===== src/rtl/mainfsm_pkg.sv =====
// Shared encodings for the multi-cycle main controller: state codes and the
// datapath mux select constants used by both the controller and the muxes.
package mainfsm_pkg;

    typedef enum logic [3:0] {
        FETCH    = 4'd0,
        DECODE   = 4'd1,
        MEMADR   = 4'd2,
        MEMREAD  = 4'd3,
        MEMWB    = 4'd4,
        MEMWRITE = 4'd5,
        EXECUTER = 4'd6,
        EXECUTEI = 4'd7,
        ALUWB    = 4'd8,
        BRANCH   = 4'd9,
        UNKNOWN  = 4'd10
    } statetype;

    localparam logic [1:0] SRCB_WD   = 2'b00;
    localparam logic [1:0] SRCB_IMM  = 2'b01;
    localparam logic [1:0] SRCB_FOUR = 2'b10;

    localparam logic [1:0] RES_ALUOUT    = 2'b00;
    localparam logic [1:0] RES_DATA      = 2'b01;
    localparam logic [1:0] RES_ALURESULT = 2'b10;

    localparam logic [1:0] OP_DP  = 2'b00;
    localparam logic [1:0] OP_MEM = 2'b01;
    localparam logic [1:0] OP_BR  = 2'b10;

    // The final state of every architecturally completed instruction.
    function automatic logic retires(statetype s);
        return (s == MEMWB) || (s == MEMWRITE) || (s == ALUWB) || (s == BRANCH);
    endfunction

endpackage


===== src/rtl/mainfsm_if.sv =====
// Controller-to-datapath bundle: instruction fields in, control strobes and
// mux selects out. master is the controller side, slave the datapath side.
interface mainfsm_if;
    logic [1:0] Op;
    logic [5:0] Funct;
    logic       IRWrite;
    logic       AdrSrc;
    logic       ALUSrcA;
    logic [1:0] ALUSrcB;
    logic [1:0] ResultSrc;
    logic       ALUOp;
    logic       NextPC;
    logic       RegW;
    logic       MemW;
    logic       Branch;

    modport master (
        input  Op, Funct,
        output IRWrite, AdrSrc, ALUSrcA, ALUSrcB, ResultSrc, ALUOp,
               NextPC, RegW, MemW, Branch
    );

    modport slave (
        output Op, Funct,
        input  IRWrite, AdrSrc, ALUSrcA, ALUSrcB, ResultSrc, ALUOp,
               NextPC, RegW, MemW, Branch
    );
endinterface


===== src/rtl/mainfsm_flopr.sv =====
// Resettable register: synchronous active-high reset clears to zero.
module mainfsm_flopr #(
    parameter int WIDTH = 8
) (
    input  logic             clk,
    input  logic             reset,
    input  logic [WIDTH-1:0] d,
    output logic [WIDTH-1:0] q
);
    always_ff @(posedge clk) begin
        if (reset) q <= '0;
        else       q <= d;
    end
endmodule


===== src/rtl/mainfsm.sv =====
// Multi-cycle main controller: Moore control strobes and mux selects decoded
// from the current state, plus a retired-instruction counter.
module mainfsm
    import mainfsm_pkg::*;
#(
    parameter int CNT_W = 32
) (
    input  logic             clk,
    input  logic             reset,
    mainfsm_if.master        bus,
    output logic [CNT_W-1:0] instret
);

    logic [3:0] state_q;
    statetype   state;
    statetype   next_state;

    logic       ir_write, adr_src, alu_src_a, alu_op;
    logic       next_pc, reg_w, mem_w, branch;
    logic [1:0] alu_src_b, result_src;

    logic [CNT_W-1:0] count_q;
    logic [CNT_W-1:0] count_d;

    logic unused_funct;
    assign unused_funct = ^bus.Funct[4:1];

    // Reset value zero is the FETCH encoding.
    mainfsm_flopr #(.WIDTH(4)) state_reg (
        .clk   (clk),
        .reset (reset),
        .d     (next_state),
        .q     (state_q)
    );

    assign state = statetype'(state_q);

    always_comb begin
        next_state = FETCH;
        case (state)
            FETCH:   next_state = DECODE;
            DECODE: begin
                case (bus.Op)
                    OP_DP:   next_state = bus.Funct[5] ? EXECUTEI : EXECUTER;
                    OP_MEM:  next_state = MEMADR;
                    OP_BR:   next_state = BRANCH;
                    default: next_state = UNKNOWN;
                endcase
            end
            MEMADR:   next_state = bus.Funct[0] ? MEMREAD : MEMWRITE;
            MEMREAD:  next_state = MEMWB;
            EXECUTER: next_state = ALUWB;
            EXECUTEI: next_state = ALUWB;
            default:  next_state = FETCH;
        endcase
    end

    // Illegal encodings fall into the default arm with every output low.
    always_comb begin
        ir_write   = 1'b0;
        adr_src    = 1'b0;
        alu_src_a  = 1'b0;
        alu_src_b  = SRCB_WD;
        result_src = RES_ALUOUT;
        alu_op     = 1'b0;
        next_pc    = 1'b0;
        reg_w      = 1'b0;
        mem_w      = 1'b0;
        branch     = 1'b0;
        case (state)
            FETCH: begin
                ir_write   = 1'b1;
                next_pc    = 1'b1;
                alu_src_a  = 1'b1;
                alu_src_b  = SRCB_FOUR;
                result_src = RES_ALURESULT;
            end
            DECODE: begin
                alu_src_a  = 1'b1;
                alu_src_b  = SRCB_FOUR;
                result_src = RES_ALURESULT;
            end
            MEMADR:   alu_src_b = SRCB_IMM;
            MEMREAD:  adr_src   = 1'b1;
            MEMWB: begin
                reg_w      = 1'b1;
                result_src = RES_DATA;
            end
            MEMWRITE: begin
                mem_w   = 1'b1;
                adr_src = 1'b1;
            end
            EXECUTER: alu_op = 1'b1;
            EXECUTEI: begin
                alu_src_b = SRCB_IMM;
                alu_op    = 1'b1;
            end
            ALUWB:    reg_w = 1'b1;
            BRANCH: begin
                branch     = 1'b1;
                alu_src_b  = SRCB_IMM;
                result_src = RES_ALURESULT;
            end
            default: ;
        endcase
    end

    // Strobes are gated by reset so nothing is requested before the state settles.
    assign bus.IRWrite   = ir_write & ~reset;
    assign bus.NextPC    = next_pc  & ~reset;
    assign bus.RegW      = reg_w    & ~reset;
    assign bus.MemW      = mem_w    & ~reset;
    assign bus.Branch    = branch   & ~reset;
    assign bus.AdrSrc    = adr_src;
    assign bus.ALUSrcA   = alu_src_a;
    assign bus.ALUSrcB   = alu_src_b;
    assign bus.ResultSrc = result_src;
    assign bus.ALUOp     = alu_op;

    assign count_d = count_q + CNT_W'(retires(state));

    mainfsm_flopr #(.WIDTH(CNT_W)) instret_reg (
        .clk   (clk),
        .reset (reset),
        .d     (count_d),
        .q     (count_q)
    );

    assign instret = reset ? '0 : count_q;

endmodule


===== src/flat_wrapper.sv =====
// flat-port wrapper written by rule: the top's interface ports become plain ports
module mainfsm_flat import mainfsm_pkg::*;
#(
    parameter int CNT_W = 32
)
  (clk, reset, instret, bus_Op, bus_Funct, bus_IRWrite, bus_AdrSrc, bus_ALUSrcA, bus_ALUSrcB, bus_ResultSrc, bus_ALUOp, bus_NextPC, bus_RegW, bus_MemW, bus_Branch);
  mainfsm_if bus_i ();
  input  logic clk;
  input  logic reset;
  output logic [CNT_W-1:0] instret;
  input wire logic [$bits(bus_i.Op)-1:0] bus_Op;
  input wire logic [$bits(bus_i.Funct)-1:0] bus_Funct;
  output wire logic [$bits(bus_i.IRWrite)-1:0] bus_IRWrite;
  output wire logic [$bits(bus_i.AdrSrc)-1:0] bus_AdrSrc;
  output wire logic [$bits(bus_i.ALUSrcA)-1:0] bus_ALUSrcA;
  output wire logic [$bits(bus_i.ALUSrcB)-1:0] bus_ALUSrcB;
  output wire logic [$bits(bus_i.ResultSrc)-1:0] bus_ResultSrc;
  output wire logic [$bits(bus_i.ALUOp)-1:0] bus_ALUOp;
  output wire logic [$bits(bus_i.NextPC)-1:0] bus_NextPC;
  output wire logic [$bits(bus_i.RegW)-1:0] bus_RegW;
  output wire logic [$bits(bus_i.MemW)-1:0] bus_MemW;
  output wire logic [$bits(bus_i.Branch)-1:0] bus_Branch;
  assign bus_i.Op = bus_Op;
  assign bus_i.Funct = bus_Funct;
  assign bus_IRWrite = bus_i.IRWrite;
  assign bus_AdrSrc = bus_i.AdrSrc;
  assign bus_ALUSrcA = bus_i.ALUSrcA;
  assign bus_ALUSrcB = bus_i.ALUSrcB;
  assign bus_ResultSrc = bus_i.ResultSrc;
  assign bus_ALUOp = bus_i.ALUOp;
  assign bus_NextPC = bus_i.NextPC;
  assign bus_RegW = bus_i.RegW;
  assign bus_MemW = bus_i.MemW;
  assign bus_Branch = bus_i.Branch;
  mainfsm #(.CNT_W(CNT_W)) u_core (.clk(clk), .reset(reset), .bus(bus_i), .instret(instret));
endmodule

===== config.mk =====
export PLATFORM = asap7
export DESIGN_NAME = mainfsm_flat
export DESIGN_NICKNAME = d
export VERILOG_FILES = /design/src/rtl/mainfsm_pkg.sv /design/src/rtl/mainfsm_if.sv /design/src/rtl/mainfsm_flopr.sv /design/src/rtl/mainfsm.sv /design/src/flat_wrapper.sv
export SDC_FILE = /design/constraint.sdc
export NUM_CORES = 1
export LEC_CHECK = 0
export ABC_AREA = 1
export BUFFER_PORTS_ARGS = -buffer_cell BUFx4_ASAP7_75t_R
export CORE_UTILIZATION = 52
export CORNER = TC
export CTS_CLUSTER_DIAMETER = 10
export CTS_CLUSTER_SIZE = 25
export DETAILED_ROUTE_END_ITERATION = 7
export PLACE_DENSITY = 0.81
export SLEW_MARGIN = 15
export SYNTH_ARGS = -nofsm -noshare
export SYNTH_HDL_FRONTEND = slang
export SYNTH_HIERARCHICAL = 1
export SYNTH_MINIMUM_KEEP_SIZE = 0
export SYNTH_SLANG_ARGS = --single-unit

===== constraint.sdc =====
# times in ps, capacitances in fF
create_clock -name clk -period 280 [get_ports clk]
set_input_delay 28 -clock clk [delete_from_list [all_inputs] [get_ports clk]]
set_output_delay 28 -clock clk [all_outputs]
set_load 1 [all_outputs]

### Yosys cells after proc, flatten, opt, wreduce, memory -nomap -nowiden

Cells that the tools add are included.

| operators by class | value |
|---|---|
| add/subtract/negate cells | 1 |
| eq/ne operators | 11 |
| muxes and demuxes | 14 |
| bitwise operators | 5 |
| reduce and logical (&&, ||, !) cells | 11 |

Operator list:

| cell | number |
|---|---|
| adder 32 x 1 -> 32 bit | 1 |
| 2-to-1 mux 32 bit | 1 |
| one-hot mux 4 bit (5 select lines) | 1 |
| == test 4 x 3 -> 1 bit (second input constant) | 4 |
| one-hot mux 4 bit (3 select lines) | 1 |
| == test 4 x 2 -> 1 bit (second input constant) | 2 |
| == test 4 bit (second input constant) | 2 |
| 2-to-1 mux 1 bit | 8 |
| one-hot mux 2 bit (2 select lines) | 2 |
| OR reduction 2 bit | 4 |
| OR reduction 3 bit | 2 |
| AND 1 bit | 4 |
| == test 4 x 1 -> 1 bit (second input constant) | 1 |
| zero test 4 bit | 1 |
| logical OR 1 bit | 3 |
| 2-to-1 mux 3 bit | 1 |
| == test 2 x 1 -> 1 bit (second input constant) | 1 |
| == test 2 bit (second input constant) | 1 |
| zero test 2 bit | 1 |
| inverter 1 bit | 1 |

| word-level totals | value |
|---|---|
| bits in registers | 36 |
| input bits | 10 |
| output and inout bits | 44 |
| logic and storage cells | 44 |

### Longest topological paths before layout

Gate-level depths: netlist of the first run.

| logic depth | value |
|---|---|
| depth after elaboration | 5 |
| mapped depth | 10 |
| mapped depth without buffers | 10 |

### Hierarchy

Netlist of the first run, hierarchy kept.

By module, submodules not included:

| module | instances | cells an instance | area an instance (sq um) | sequential area each (sq um) |
|---|---|---|---|---|
| mainfsm | 1 | 232 | 22.497 | 0.000 |
| mainfsm_flopr (u_core.instret_reg) | 1 | 132 | 17.729 | 9.331 |
| mainfsm_flopr (u_core.state_reg) | 1 | 16 | 1.866 | 1.166 |

### Worst setup path before layout of the first run

OpenSTA, ideal clock, no wires.

| timing | value |
|---|---|
| kind | register -> register |
| from | register u_core.state_reg.q[2] |
| to | register u_core.instret_reg.q[18] |
| setup time | 20.0 ps |
| data arrival time | 263.0 ps |
| data required time | 260.0 ps |
| slack | -3.0 ps |
| stages on the path, launching flop included | 10 |
| buffers on the path | 0 |
| period minus slack after synthesis | 283.0 ps |
| cell sequence | DFFHQNx1 -> INVx1 -> XOR2x2 -> NAND3x2 -> NOR3x1 -> INVx1 -> NOR2x1 -> XOR2x2 -> INVx1 -> NOR2x2 |

| between the ends | value |
|---|---|
| word-level cells in the longest chain between the ends | 5 |
| elaborated cells between the ends (all ways) | 8 |
| classes of those cells | add/sub (1); eq/ne (4); reduce/logical (3) |

Ends and longest elaborated chain:

| element | RTL line | source |
|---|---|---|
| start, declared | mainfsm_flopr.sv:8 | `output logic [WIDTH-1:0] q` |
| start signal, assigned | mainfsm_flopr.sv:11 | `if (reset) q <= '0;` |
| start signal, assigned | mainfsm_flopr.sv:12 | `else q <= d;` |
| == test 4 x 3 -> 1 bit | mainfsm_pkg.sv:33 | `return (s == MEMWB) \|\| (s == MEMWRITE) \|\| (s == ALUWB) \|\| (s == BRANCH);` |
| logical OR 1 bit (2 in a row) | mainfsm_pkg.sv:33 |  |
| logical OR 1 bit (*) | mainfsm_pkg.sv:33 |  |
| adder 32 x 1 -> 32 bit (*) | mainfsm.sv:120 | `assign count_d = count_q + CNT_W'(retires(state));` |
| via u_core.count_d[18] | mainfsm.sv:23 | `logic [CNT_W-1:0] count_d;` |
| end signal, assigned | mainfsm_flopr.sv:11 |  |
| end signal, assigned | mainfsm_flopr.sv:12 |  |
| end, declared | mainfsm_flopr.sv:8 |  |

The timed path passes the listed nets; every way through them passes the cells marked *.
A chain may end at the register's enable or synchronous reset.

### Worst setup path after layout of the first run

| timing | value |
|---|---|
| from | register u_core.state_reg.q[2] |
| to | register u_core.instret_reg.q[29] |

Same word-level chain as after synthesis.

==> results of run 1 <==
==> metal layers <==
layer	track usage (%)	vias up
M7	0	-
M6	0	0
M5	1.477	0
M4	3.569	27
M3	15.62	121
M2	15.62	1413
M1	-	1214
==> sequential cells by signal, indices dropped and copies added (netlist names) <==
register / cells
u_core/instret_reg/q: 32
u_core/state_reg/q: 4
==> how the worst min path moves through the flow <==
stage                      start                               end  slack [ps]  cells past startpoint
floorplan                  reset  u_core/state_reg/q[3]$_SDFF_PP0_          25                      1
global placement    bus_Funct[0]  u_core/state_reg/q[1]$_SDFF_PP0_          77                      4
detailed placement  bus_Funct[0]  u_core/state_reg/q[1]$_SDFF_PP0_          78                      4
CTS                 bus_Funct[0]  u_core/state_reg/q[1]$_SDFF_PP0_          14                      4
global route           bus_Op[1]  u_core/state_reg/q[3]$_SDFF_PP0_          13                      4
finish                 bus_Op[1]  u_core/state_reg/q[3]$_SDFF_PP0_          16                      4
==> power by group through the flow <==
| stage | clock, mW | combinational, mW | sequential [mW] |
|---|---|---|---|
| 3_3_place_gp | 0 | 0.0516 | 0.162 |
| 5_1_grt | 0.0919 | 0.0575 | 0.155 |
| 2_1_floorplan | 0 | 0.0410 | 0.162 |
| 6_report | 0.0854 | 0.0552 | 0.155 |
| 3_5_place_dp | 0 | 0.0521 | 0.162 |
| 4_1_cts | 0.0870 | 0.0529 | 0.155 |
==> logic make-up after synthesis <==
group	synth area share, %
AO/OA/AOI/OAI	2.182
XOR/XNOR	12.57
buffers and inverters	15.17
flip-flops	24.94
AND/OR/NAND/NOR	45.13
==> layout by cell type (no fill, tap or decap), drive strengths merged <==
master,synthesis,layout
AND2,27,27
AND3,17,17
AND4,11,11
AO21,2,2
AO22,1,1
AO221,1,1
AO32,3,3
AOI21,1,1
BUF,10,72
DFFHQN,36,36
INV,111,112
NAND2,29,29
NAND3,8,8
NOR2,81,81
NOR3,4,4
OR2,1,1
OR3,2,2
OR4,2,2
XOR2,33,33
==> critical path: stages (launching register included) <==
cell	delay, ps
DFFHQNx1	54
INVx1	16
XOR2x2	35
NAND3x2	37
NOR2x1	32
AND2x2	32
NAND2x1	15
XOR2x2	23
INVx1	9
NOR2x1	10
==> Yosys cell counts, drive strengths merged <==
cell type,instances
AND2,27
AND3,17
AND4,11
AO21,2
AO22,1
AO221,1
AO32,3
AOI21,1
BUF,10
DFFHQN,36
INV,111
NAND2,29
NAND3,8
NOR2,81
NOR3,4
OR2,1
OR3,2
OR4,2
XOR2,33
==> final cells by class <==
cell class	instances	area (um^2)
Clock buffer	7	0.5978
Timing Repair Buffer	65	6.576
Tap cell	66	1.925
Sequential cell	36	10.50
Clock inverter	1	0.07290
Fill cell	457	29.74
Multi-Input combinational cell	223	25.40
Inverter	111	5.059
==> timing repair <==
action	4_1_cts	5_1_grt
resized for setup	2	11
pin swaps	1	14
setup endpoints to repair	2	20
setup buffers	0	6
hold buffers	0	0
==> impl_metrics.toml, run 1 <==
[run_status]
status = "finished, final reports clean"

[synth]
syn_avg_cell_area_um2 = 0.1108
synth_area_leader_cell = "DFFHQNx1"
synth_top_area_share_pct = 24.94
syn_area_um2 = 42.09
synthCells = 380
synth_area_leaders = "DFFHQNx1, XOR2x2, INVx1"
syn_nets = 390
synth-seq-area-share_pct = 24.94
synth_cell_types = 26
ys_warn_count = 35
synth-seq-cells = 36

[power]
pwr-share-comb_pct = 18.7
seqPwrFrac_pct = 52.4
p_per_area_nw_per_um2 = 5897
pwr-share-clk_pct = 28.9
power.leakage_nw = 51.02
switching_share_pct = 28.50
p_total_uw = 295.6
power.switching_uw = 84.26
p_int_uw = 211.3
peakVddDrop_uv = 2260

[floorplanning]
start_util_pct = 52.70
fp.coreArea_um2 = 79.87
die-height_um = 11.00
rows = 33
ioPinCount = 54
dieArea_um2 = 120.9
die_x_um = 11.00

[cts]
cts_tree = "built"
root_buffer = "BUFx2"
h-tree-depth = 2
clockBufferDepth = 2
clock_sink_count = 36
numCtsBuffers = 5
cts.clk_slew.worst_paths_ps = 34
clk_latency_ps = 54

[routing]
final_antenna_net_count = 0
wl_m3_um = 357
vias = 2775
highest_layer = "M5"
first_iter_violations = 51
wl_m2_um = 273
wirelength_um = 710
first_pass_iters = 4
detail_route.wl_per_cell_um = 1.395
drc = 0
wl_m4_um = 65
viasPerCell = 5.452

[layout]
drive_gt1_share_pct = 41.31
n_antenna_cell = 0
stdcell_count = 509
final_util_pct = 62.76
final_nets = 452
postLayoutCellArea_um2 = 50.13
syn2layout_area_growth_pct = 19.09

[setup_path]
r2r_end = "u_core/instret_reg/q[29]$_SDFF_PP0_"
reg2reg_from = "u_core/state_reg/q[2]$_SDFF_PP0_"
critPathLaunchType = "flop"
critPathLaunch = "u_core/state_reg/q[2]$_SDFF_PP0_"
rrSetupSlack_ps = 1
crit_required_ps = 319
worstPathArrival_ps = 318
cp-end-kind = "flop"
critPathMaxFanout = 7
r2r_cells = 9
crit_type = "reg2reg"
endpoint = "u_core/instret_reg/q[29]$_SDFF_PP0_"

[place]
dp.cells = 495
place_ws_ps = 4.683
place_area_um2 = 48.65
place_congestion = 0.5747
port_buffers = 49
place_hpwl_um = 568.4

[sta]
period_minus_slack_ps = 278.5
worst_slack_ps = 1.495
worst_clock_skew_ps = 4.983
setup_viol = 0
fin_crit_sh_pct = 99.47
fmax_ghz = 3.591
finalHoldViolations = 0
worst_pin_slew_ps = 122.5
maxSlewViolCount = 0
timing.setup.tns_ps = 0
holdWs_ps = 15.57
rsz0062_at_grt = "true"
max-slew-margin-rel_pct = 61.73

[min_path]
hp-class = "in2reg"

[grt]
grt_max_degree = 59
grt_use_total_pct = 7.484
first_global_vias = 2818
overflow = 0
grt_pass1_wl_mm = 1.202

[flow_run]
cap_violations = 0
(Power assumes the default switching activity.)
==> inputs of run 2 (changes only) <==
--- a/config.mk
+++ b/config.mk
@@ -12,6 +12,7 @@
 export CTS_CLUSTER_DIAMETER = 10
 export CTS_CLUSTER_SIZE = 25
 export DETAILED_ROUTE_END_ITERATION = 7
+export MAX_ROUTING_LAYER = M5
 export PLACE_DENSITY = 0.81
 export SLEW_MARGIN = 15
 export SYNTH_ARGS = -nofsm -noshare
==> constraint.sdc (replaced) <==
# times in ps, capacitances in fF
create_clock -name clk -period 280 [get_ports clk]
set_input_delay 42 -clock clk [delete_from_list [all_inputs] [get_ports clk]]
set_output_delay 42 -clock clk [all_outputs]
set_load 1 [all_outputs]
==> impl_metrics.toml, run 2 (synthesized netlist as in run 1, its figures left out) <==
[layout]
regMostFlops = "u_core/instret_reg/q"
final_nets = 456
n_antenna_cell = 0
largest_reg_flops = 32
regArea_um2 = 10.50
largest_registers = "u_core/instret_reg/q x32, u_core/state_reg/q x4"
syn2layout_area_growth_pct = 21.89
layout_commonest_cell = "INVx1"
multi_input_area_um2 = 26.20
fill_cells = 438
drive_gt1_share_pct = 43.18
most-common-layout-cells = "INVx1, BUFx4, NOR2x1"

[routing]
final_antenna_net_count = 0
wirelength_um = 731
drc = 0
vias = 2846
first_iter_violations = 50
viasPerCell = 5.548
first_pass_iters = 3
detail_route.wl_per_cell_um = 1.425

[setup_path]
cpPeakStageDelay_ps = 53
critPathMaxFanout = 7
crit_required_ps = 238
rrSetupSlack_ps = 7
r2r_end = "u_core/instret_reg/q[14]$_SDFF_PP0_"
crit_type = "reg2out"
r2r_cells = 10
worstPathArrival_ps = 240
cp_slowest_cell = "DFFHQNx1"
cp-end-kind = "output port"
critPathLaunchType = "flop"
reg2reg_from = "u_core/state_reg/q[2]$_SDFF_PP0_"
crit_path_cell_trace = "INVx1, BUFx3, NOR2x2, AND3x1, AO221x1, BUFx4f"

[place]
place_hpwl_um = 573.9
place_ws_ps = 5.394
port_buffers = 49
place_congestion = 0.6236

[power]
p_total_uw = 294.3
power.leakage_nw = 52.53
peakVddDrop_uv = 2262
p_per_area_nw_per_um2 = 5736

[floorplanning]
rows = 33
dieArea_um2 = 120.9
die-height_um = 11.00
die_x_um = 11.00
ioPinCount = 54
fp.coreArea_um2 = 79.87
start_util_pct = 52.70

[grt]
grt_max_degree = 52
overflow = 0
grt_use_total_pct = 9.726
first_global_vias = 2716
grt_pass1_wl_mm = 1.176

[cts]
numCtsBuffers = 5
clk_latency_ps = 52
cts_hold_buf = 0
h-tree-depth = 2
root_buffer = "BUFx2"
cts.clk_slew.worst_paths_ps = 33
clockBufferDepth = 2
cts_tree = "built"
clock_sink_count = 36

[sta]
maxSlewViolCount = 0
setup_viol = 1
finalHoldViolations = 0
period_minus_slack_ps = 282.4
worst_pin_slew_ps = 159.3
worst_clock_skew_ps = 4.134
fin_crit_sh_pct = 100.8
fmax_ghz = 3.542
max-slew-margin-rel_pct = 50.22
worst_slack_ps = -2.358
rsz0062_at_grt = "true"

[run_status]
violations = "negative setup slack"
status = "finished, violations left"

[min_path]
holdPathEnd = "u_core/state_reg/q[3]$_SDFF_PP0_"
hp-class = "in2reg"
min_from = "bus_Op[1]"
whs_path_depth = 4

[flow_run]
cap_violations = 0
[run 2: changes by cell type in the layout (fill, tap and decap cells not counted), sizes merged]
| cell | delta |
|---|---|
| BUF | +5 |
| INV | -1 |
[run 2: what timing repair did]
| item | in CTS | in global routing |
|---|---|---|
| resized for setup | 6 | 20 |
| pin swaps | 4 | 9 |
| setup buffers | 2 | 7 |
| endpoints found under the setup margin | 6 | 23 |
[run 2: how the worst max path moves through the flow]
stage	from	to	cells after the start
after floorplan	u_core/state_reg/q[2]$_SDFF_PP0_	u_core/instret_reg/q[28]$_SDFF_PP0_	10
after global placement	u_core/state_reg/q[3]$_SDFF_PP0_	u_core/instret_reg/q[28]$_SDFF_PP0_	10
after detailed placement	u_core/state_reg/q[3]$_SDFF_PP0_	u_core/instret_reg/q[16]$_SDFF_PP0_	10
after CTS	u_core/state_reg/q[3]$_SDFF_PP0_	bus_ALUSrcB[0]	6
after global routing	u_core/state_reg/q[2]$_SDFF_PP0_	bus_ALUSrcB[0]	6
final	u_core/state_reg/q[2]$_SDFF_PP0_	bus_ALUSrcB[0]	6
[run 2: worst max-delay path, delay by kind of cell (launching register included)]
family	cells	cell delay [ps]
AO/OA/AOI/OAI	1	34
flip-flops	1	53
AND/OR/NAND/NOR	2	39
buffers and inverters	3	60
[run 2: layer usage]
layer	GRT usage (%)	routed length, um	up-vias
M6	-	0	0
M2	15.68	290	1480
M4	2.974	52	22
M1	-	-	1221
M5	1.992	17	0
M3	15.59	370	123
M7	-	0	-
[run 2: where the power goes]
| group | internal [mW] | leakage [nW] | switching [mW] | total, mW |
|---|---|---|---|---|
| Combinational | 0.0256 | 44.0 | 0.0320 | 0.0577 |
| Sequential | 0.154 | 7.89 | 0.000603 | 0.155 |
| Clock | 0.0316 | 0.614 | 0.0500 | 0.0817 |
| Total | 0.212 | 52.5 | 0.0827 | 0.294 |
[run 2: area by class of cell]
class	count	area share (%)
Multi-Input combinational cell	223	51.07
Sequential cell	36	20.46
Timing Repair Buffer	69	13.73
Inverter	111	9.776
Tap cell	66	3.751
Clock buffer	8	1.222
[run 2: metrics by stage]
stage	TNS, ps	utilization (%)	instances	area (um^2)	hold WS, ps
4_1_cts	-2.121	62.27	506	49.73	29.03
2_1_floorplan	0	-	380	42.22	39.18
3_5_place_dp	0	61.03	496	48.74	89.42
5_1_grt	-29.76	64.24	513	51.31	27.69
6_report	-2.358	64.24	513	51.31	30.24
3_3_place_gp	0	61.03	496	48.74	88.02
==> inputs of run 3 (changes only) <==
--- a/config.mk
+++ b/config.mk
@@ -9,6 +9,7 @@
 export BUFFER_PORTS_ARGS = -buffer_cell BUFx4_ASAP7_75t_R
 export CORE_UTILIZATION = 52
 export CORNER = TC
+export CTS_BUF_LIST = BUFx8_ASAP7_75t_R BUFx16f_ASAP7_75t_R
 export CTS_CLUSTER_DIAMETER = 10
 export CTS_CLUSTER_SIZE = 25
 export DETAILED_ROUTE_END_ITERATION = 7
==> impl_metrics.toml, run 3 (synthesized netlist as in run 1, its figures left out) <==
[layout]
regMostFlops = "u_core/instret_reg/q"
final_util_pct = 63.20
n_antenna_cell = 0
drive_gt1_share_pct = 38.83
multi_input_area_um2 = 25.40
regArea_um2 = 10.50
postLayoutCellArea_um2 = 50.48
layout_commonest_cell = "INVx1"
most-common-layout-cells = "INVx1, NOR2x1, BUFx4"
largest_reg_flops = 32
fill_cells = 447
largest_registers = "u_core/instret_reg/q x32, u_core/state_reg/q x4"
final_nets = 452
syn2layout_area_growth_pct = 19.92

[floorplanning]
ioPinCount = 54
die-height_um = 11.00
fp.coreArea_um2 = 79.87
rows = 33
die_x_um = 11.00
dieArea_um2 = 120.9
start_util_pct = 52.70

[sta]
period_minus_slack_ps = 273.4
worst_pin_slew_ps = 165.7
worst_clock_skew_ps = 2.039
finalHoldViolations = 0
fmax_ghz = 3.658
max-slew-margin-rel_pct = 48.23
setup_viol = 0
maxSlewViolCount = 0
timing.setup.tns_ps = 0
fin_crit_sh_pct = 97.64
rsz0062_at_grt = "false"

[cts]
cts_tree = "built"
numCtsBuffers = 5
h-tree-depth = 2
clockBufferDepth = 2
root_buffer = "BUFx8"
cts.clk_slew.worst_paths_ps = 15
clk_latency_ps = 48
clock_sink_count = 36

[place]
place_hpwl_um = 573.9
place_area_um2 = 48.74
place_congestion = 0.6236
port_buffers = 49

[grt]
grt_pass1_wl_mm = 1.174
grt_use_total_pct = 9.681
overflow = 0
grt_use_m4_pct = 2.875
grt_max_degree = 52
use_m2_pct = 15.53
first_global_vias = 2730
m3_usage_pct = 15.57
busiest_layer = "M3"

[power]
p_per_area_nw_per_um2 = 6719
peakVddDrop_uv = 2363
power.leakage_nw = 51.37

[routing]
vias = 2807
drc = 0
first_pass_iters = 3
first_iter_violations = 62
wirelength_um = 708
viasPerCell = 5.515
final_antenna_net_count = 0
detail_route.wl_per_cell_um = 1.391

[setup_path]
critPathMaxFanout = 7
cp-end-kind = "output port"
crit_required_ps = 238
critPathLaunchType = "flop"
worstPathArrival_ps = 231
rrSetupSlack_ps = 8
crit_type = "reg2out"

[run_status]
status = "finished, final reports clean"

[flow_run]
cap_violations = 0

[min_path]
hp-class = "in2reg"
## run 3: critical path: stages (launching register included)
cell	delay, ps
DFFHQNx1	48
INVx1	16
BUFx3	25
NOR2x2	16
AND2x2	28
AO21x1	23
BUFx4	26
## run 3: final timing paths
path	end	cells past startpoint	startpoint
setup / recovery	bus_ResultSrc[1]	6	u_core/state_reg/q[2]$_SDFF_PP0_
hold / removal	u_core/state_reg/q[3]$_SDFF_PP0_	4	bus_Op[1]
setup reg to reg	u_core/instret_reg/q[29]$_SDFF_PP0_	10	u_core/state_reg/q[2]$_SDFF_PP0_
hold reg to reg	u_core/state_reg/q[1]$_SDFF_PP0_	4	u_core/state_reg/q[0]$_SDFF_PP0_
## run 3: report_power, final
part	switching [mW]	internal, mW	total (mW)
logic	0.0306	0.0240	0.0546
clock network	0.0536	0.0739	0.128
registers	0.000605	0.156	0.157
total	0.0848	0.254	0.339
## run 3: stage by stage
stage               power, mW  setup slack (ps)  hold slack, ps  instances
floorplan              0.2028             1.628           39.18        380
global placement       0.2137             7.047           88.02        496
detailed placement     0.2142             5.394           89.42        496
CTS                    0.3383             4.051           40.21        505
global route           0.3465           0.04666           41.53        509
finish                 0.3392             6.607           40.58        509
## run 3: cell type report
type | instances | share of cell area [%]
multi-input cells | 223 | 50.32
flip-flops and latches | 36 | 20.80
repair buffers | 65 | 13.06
inverters | 111 | 9.763
well taps | 66 | 3.813
clock buffers | 6 | 2.080
clock inverters | 2 | 0.1733
## run 3: per-layer routing
layer | up-vias | routed length, um
M7 | - | 0
M6 | 0 | 0
M5 | 0 | 17
M4 | 21 | 53
M3 | 118 | 355
M2 | 1454 | 281
M1 | 1214 | -
## run 3: timing repair
action	in CTS	in global routing
pin swaps	2	6
hold buffers	0	0
setup endpoints to repair	2	7
setup buffers	1	4
resized for setup	2	2
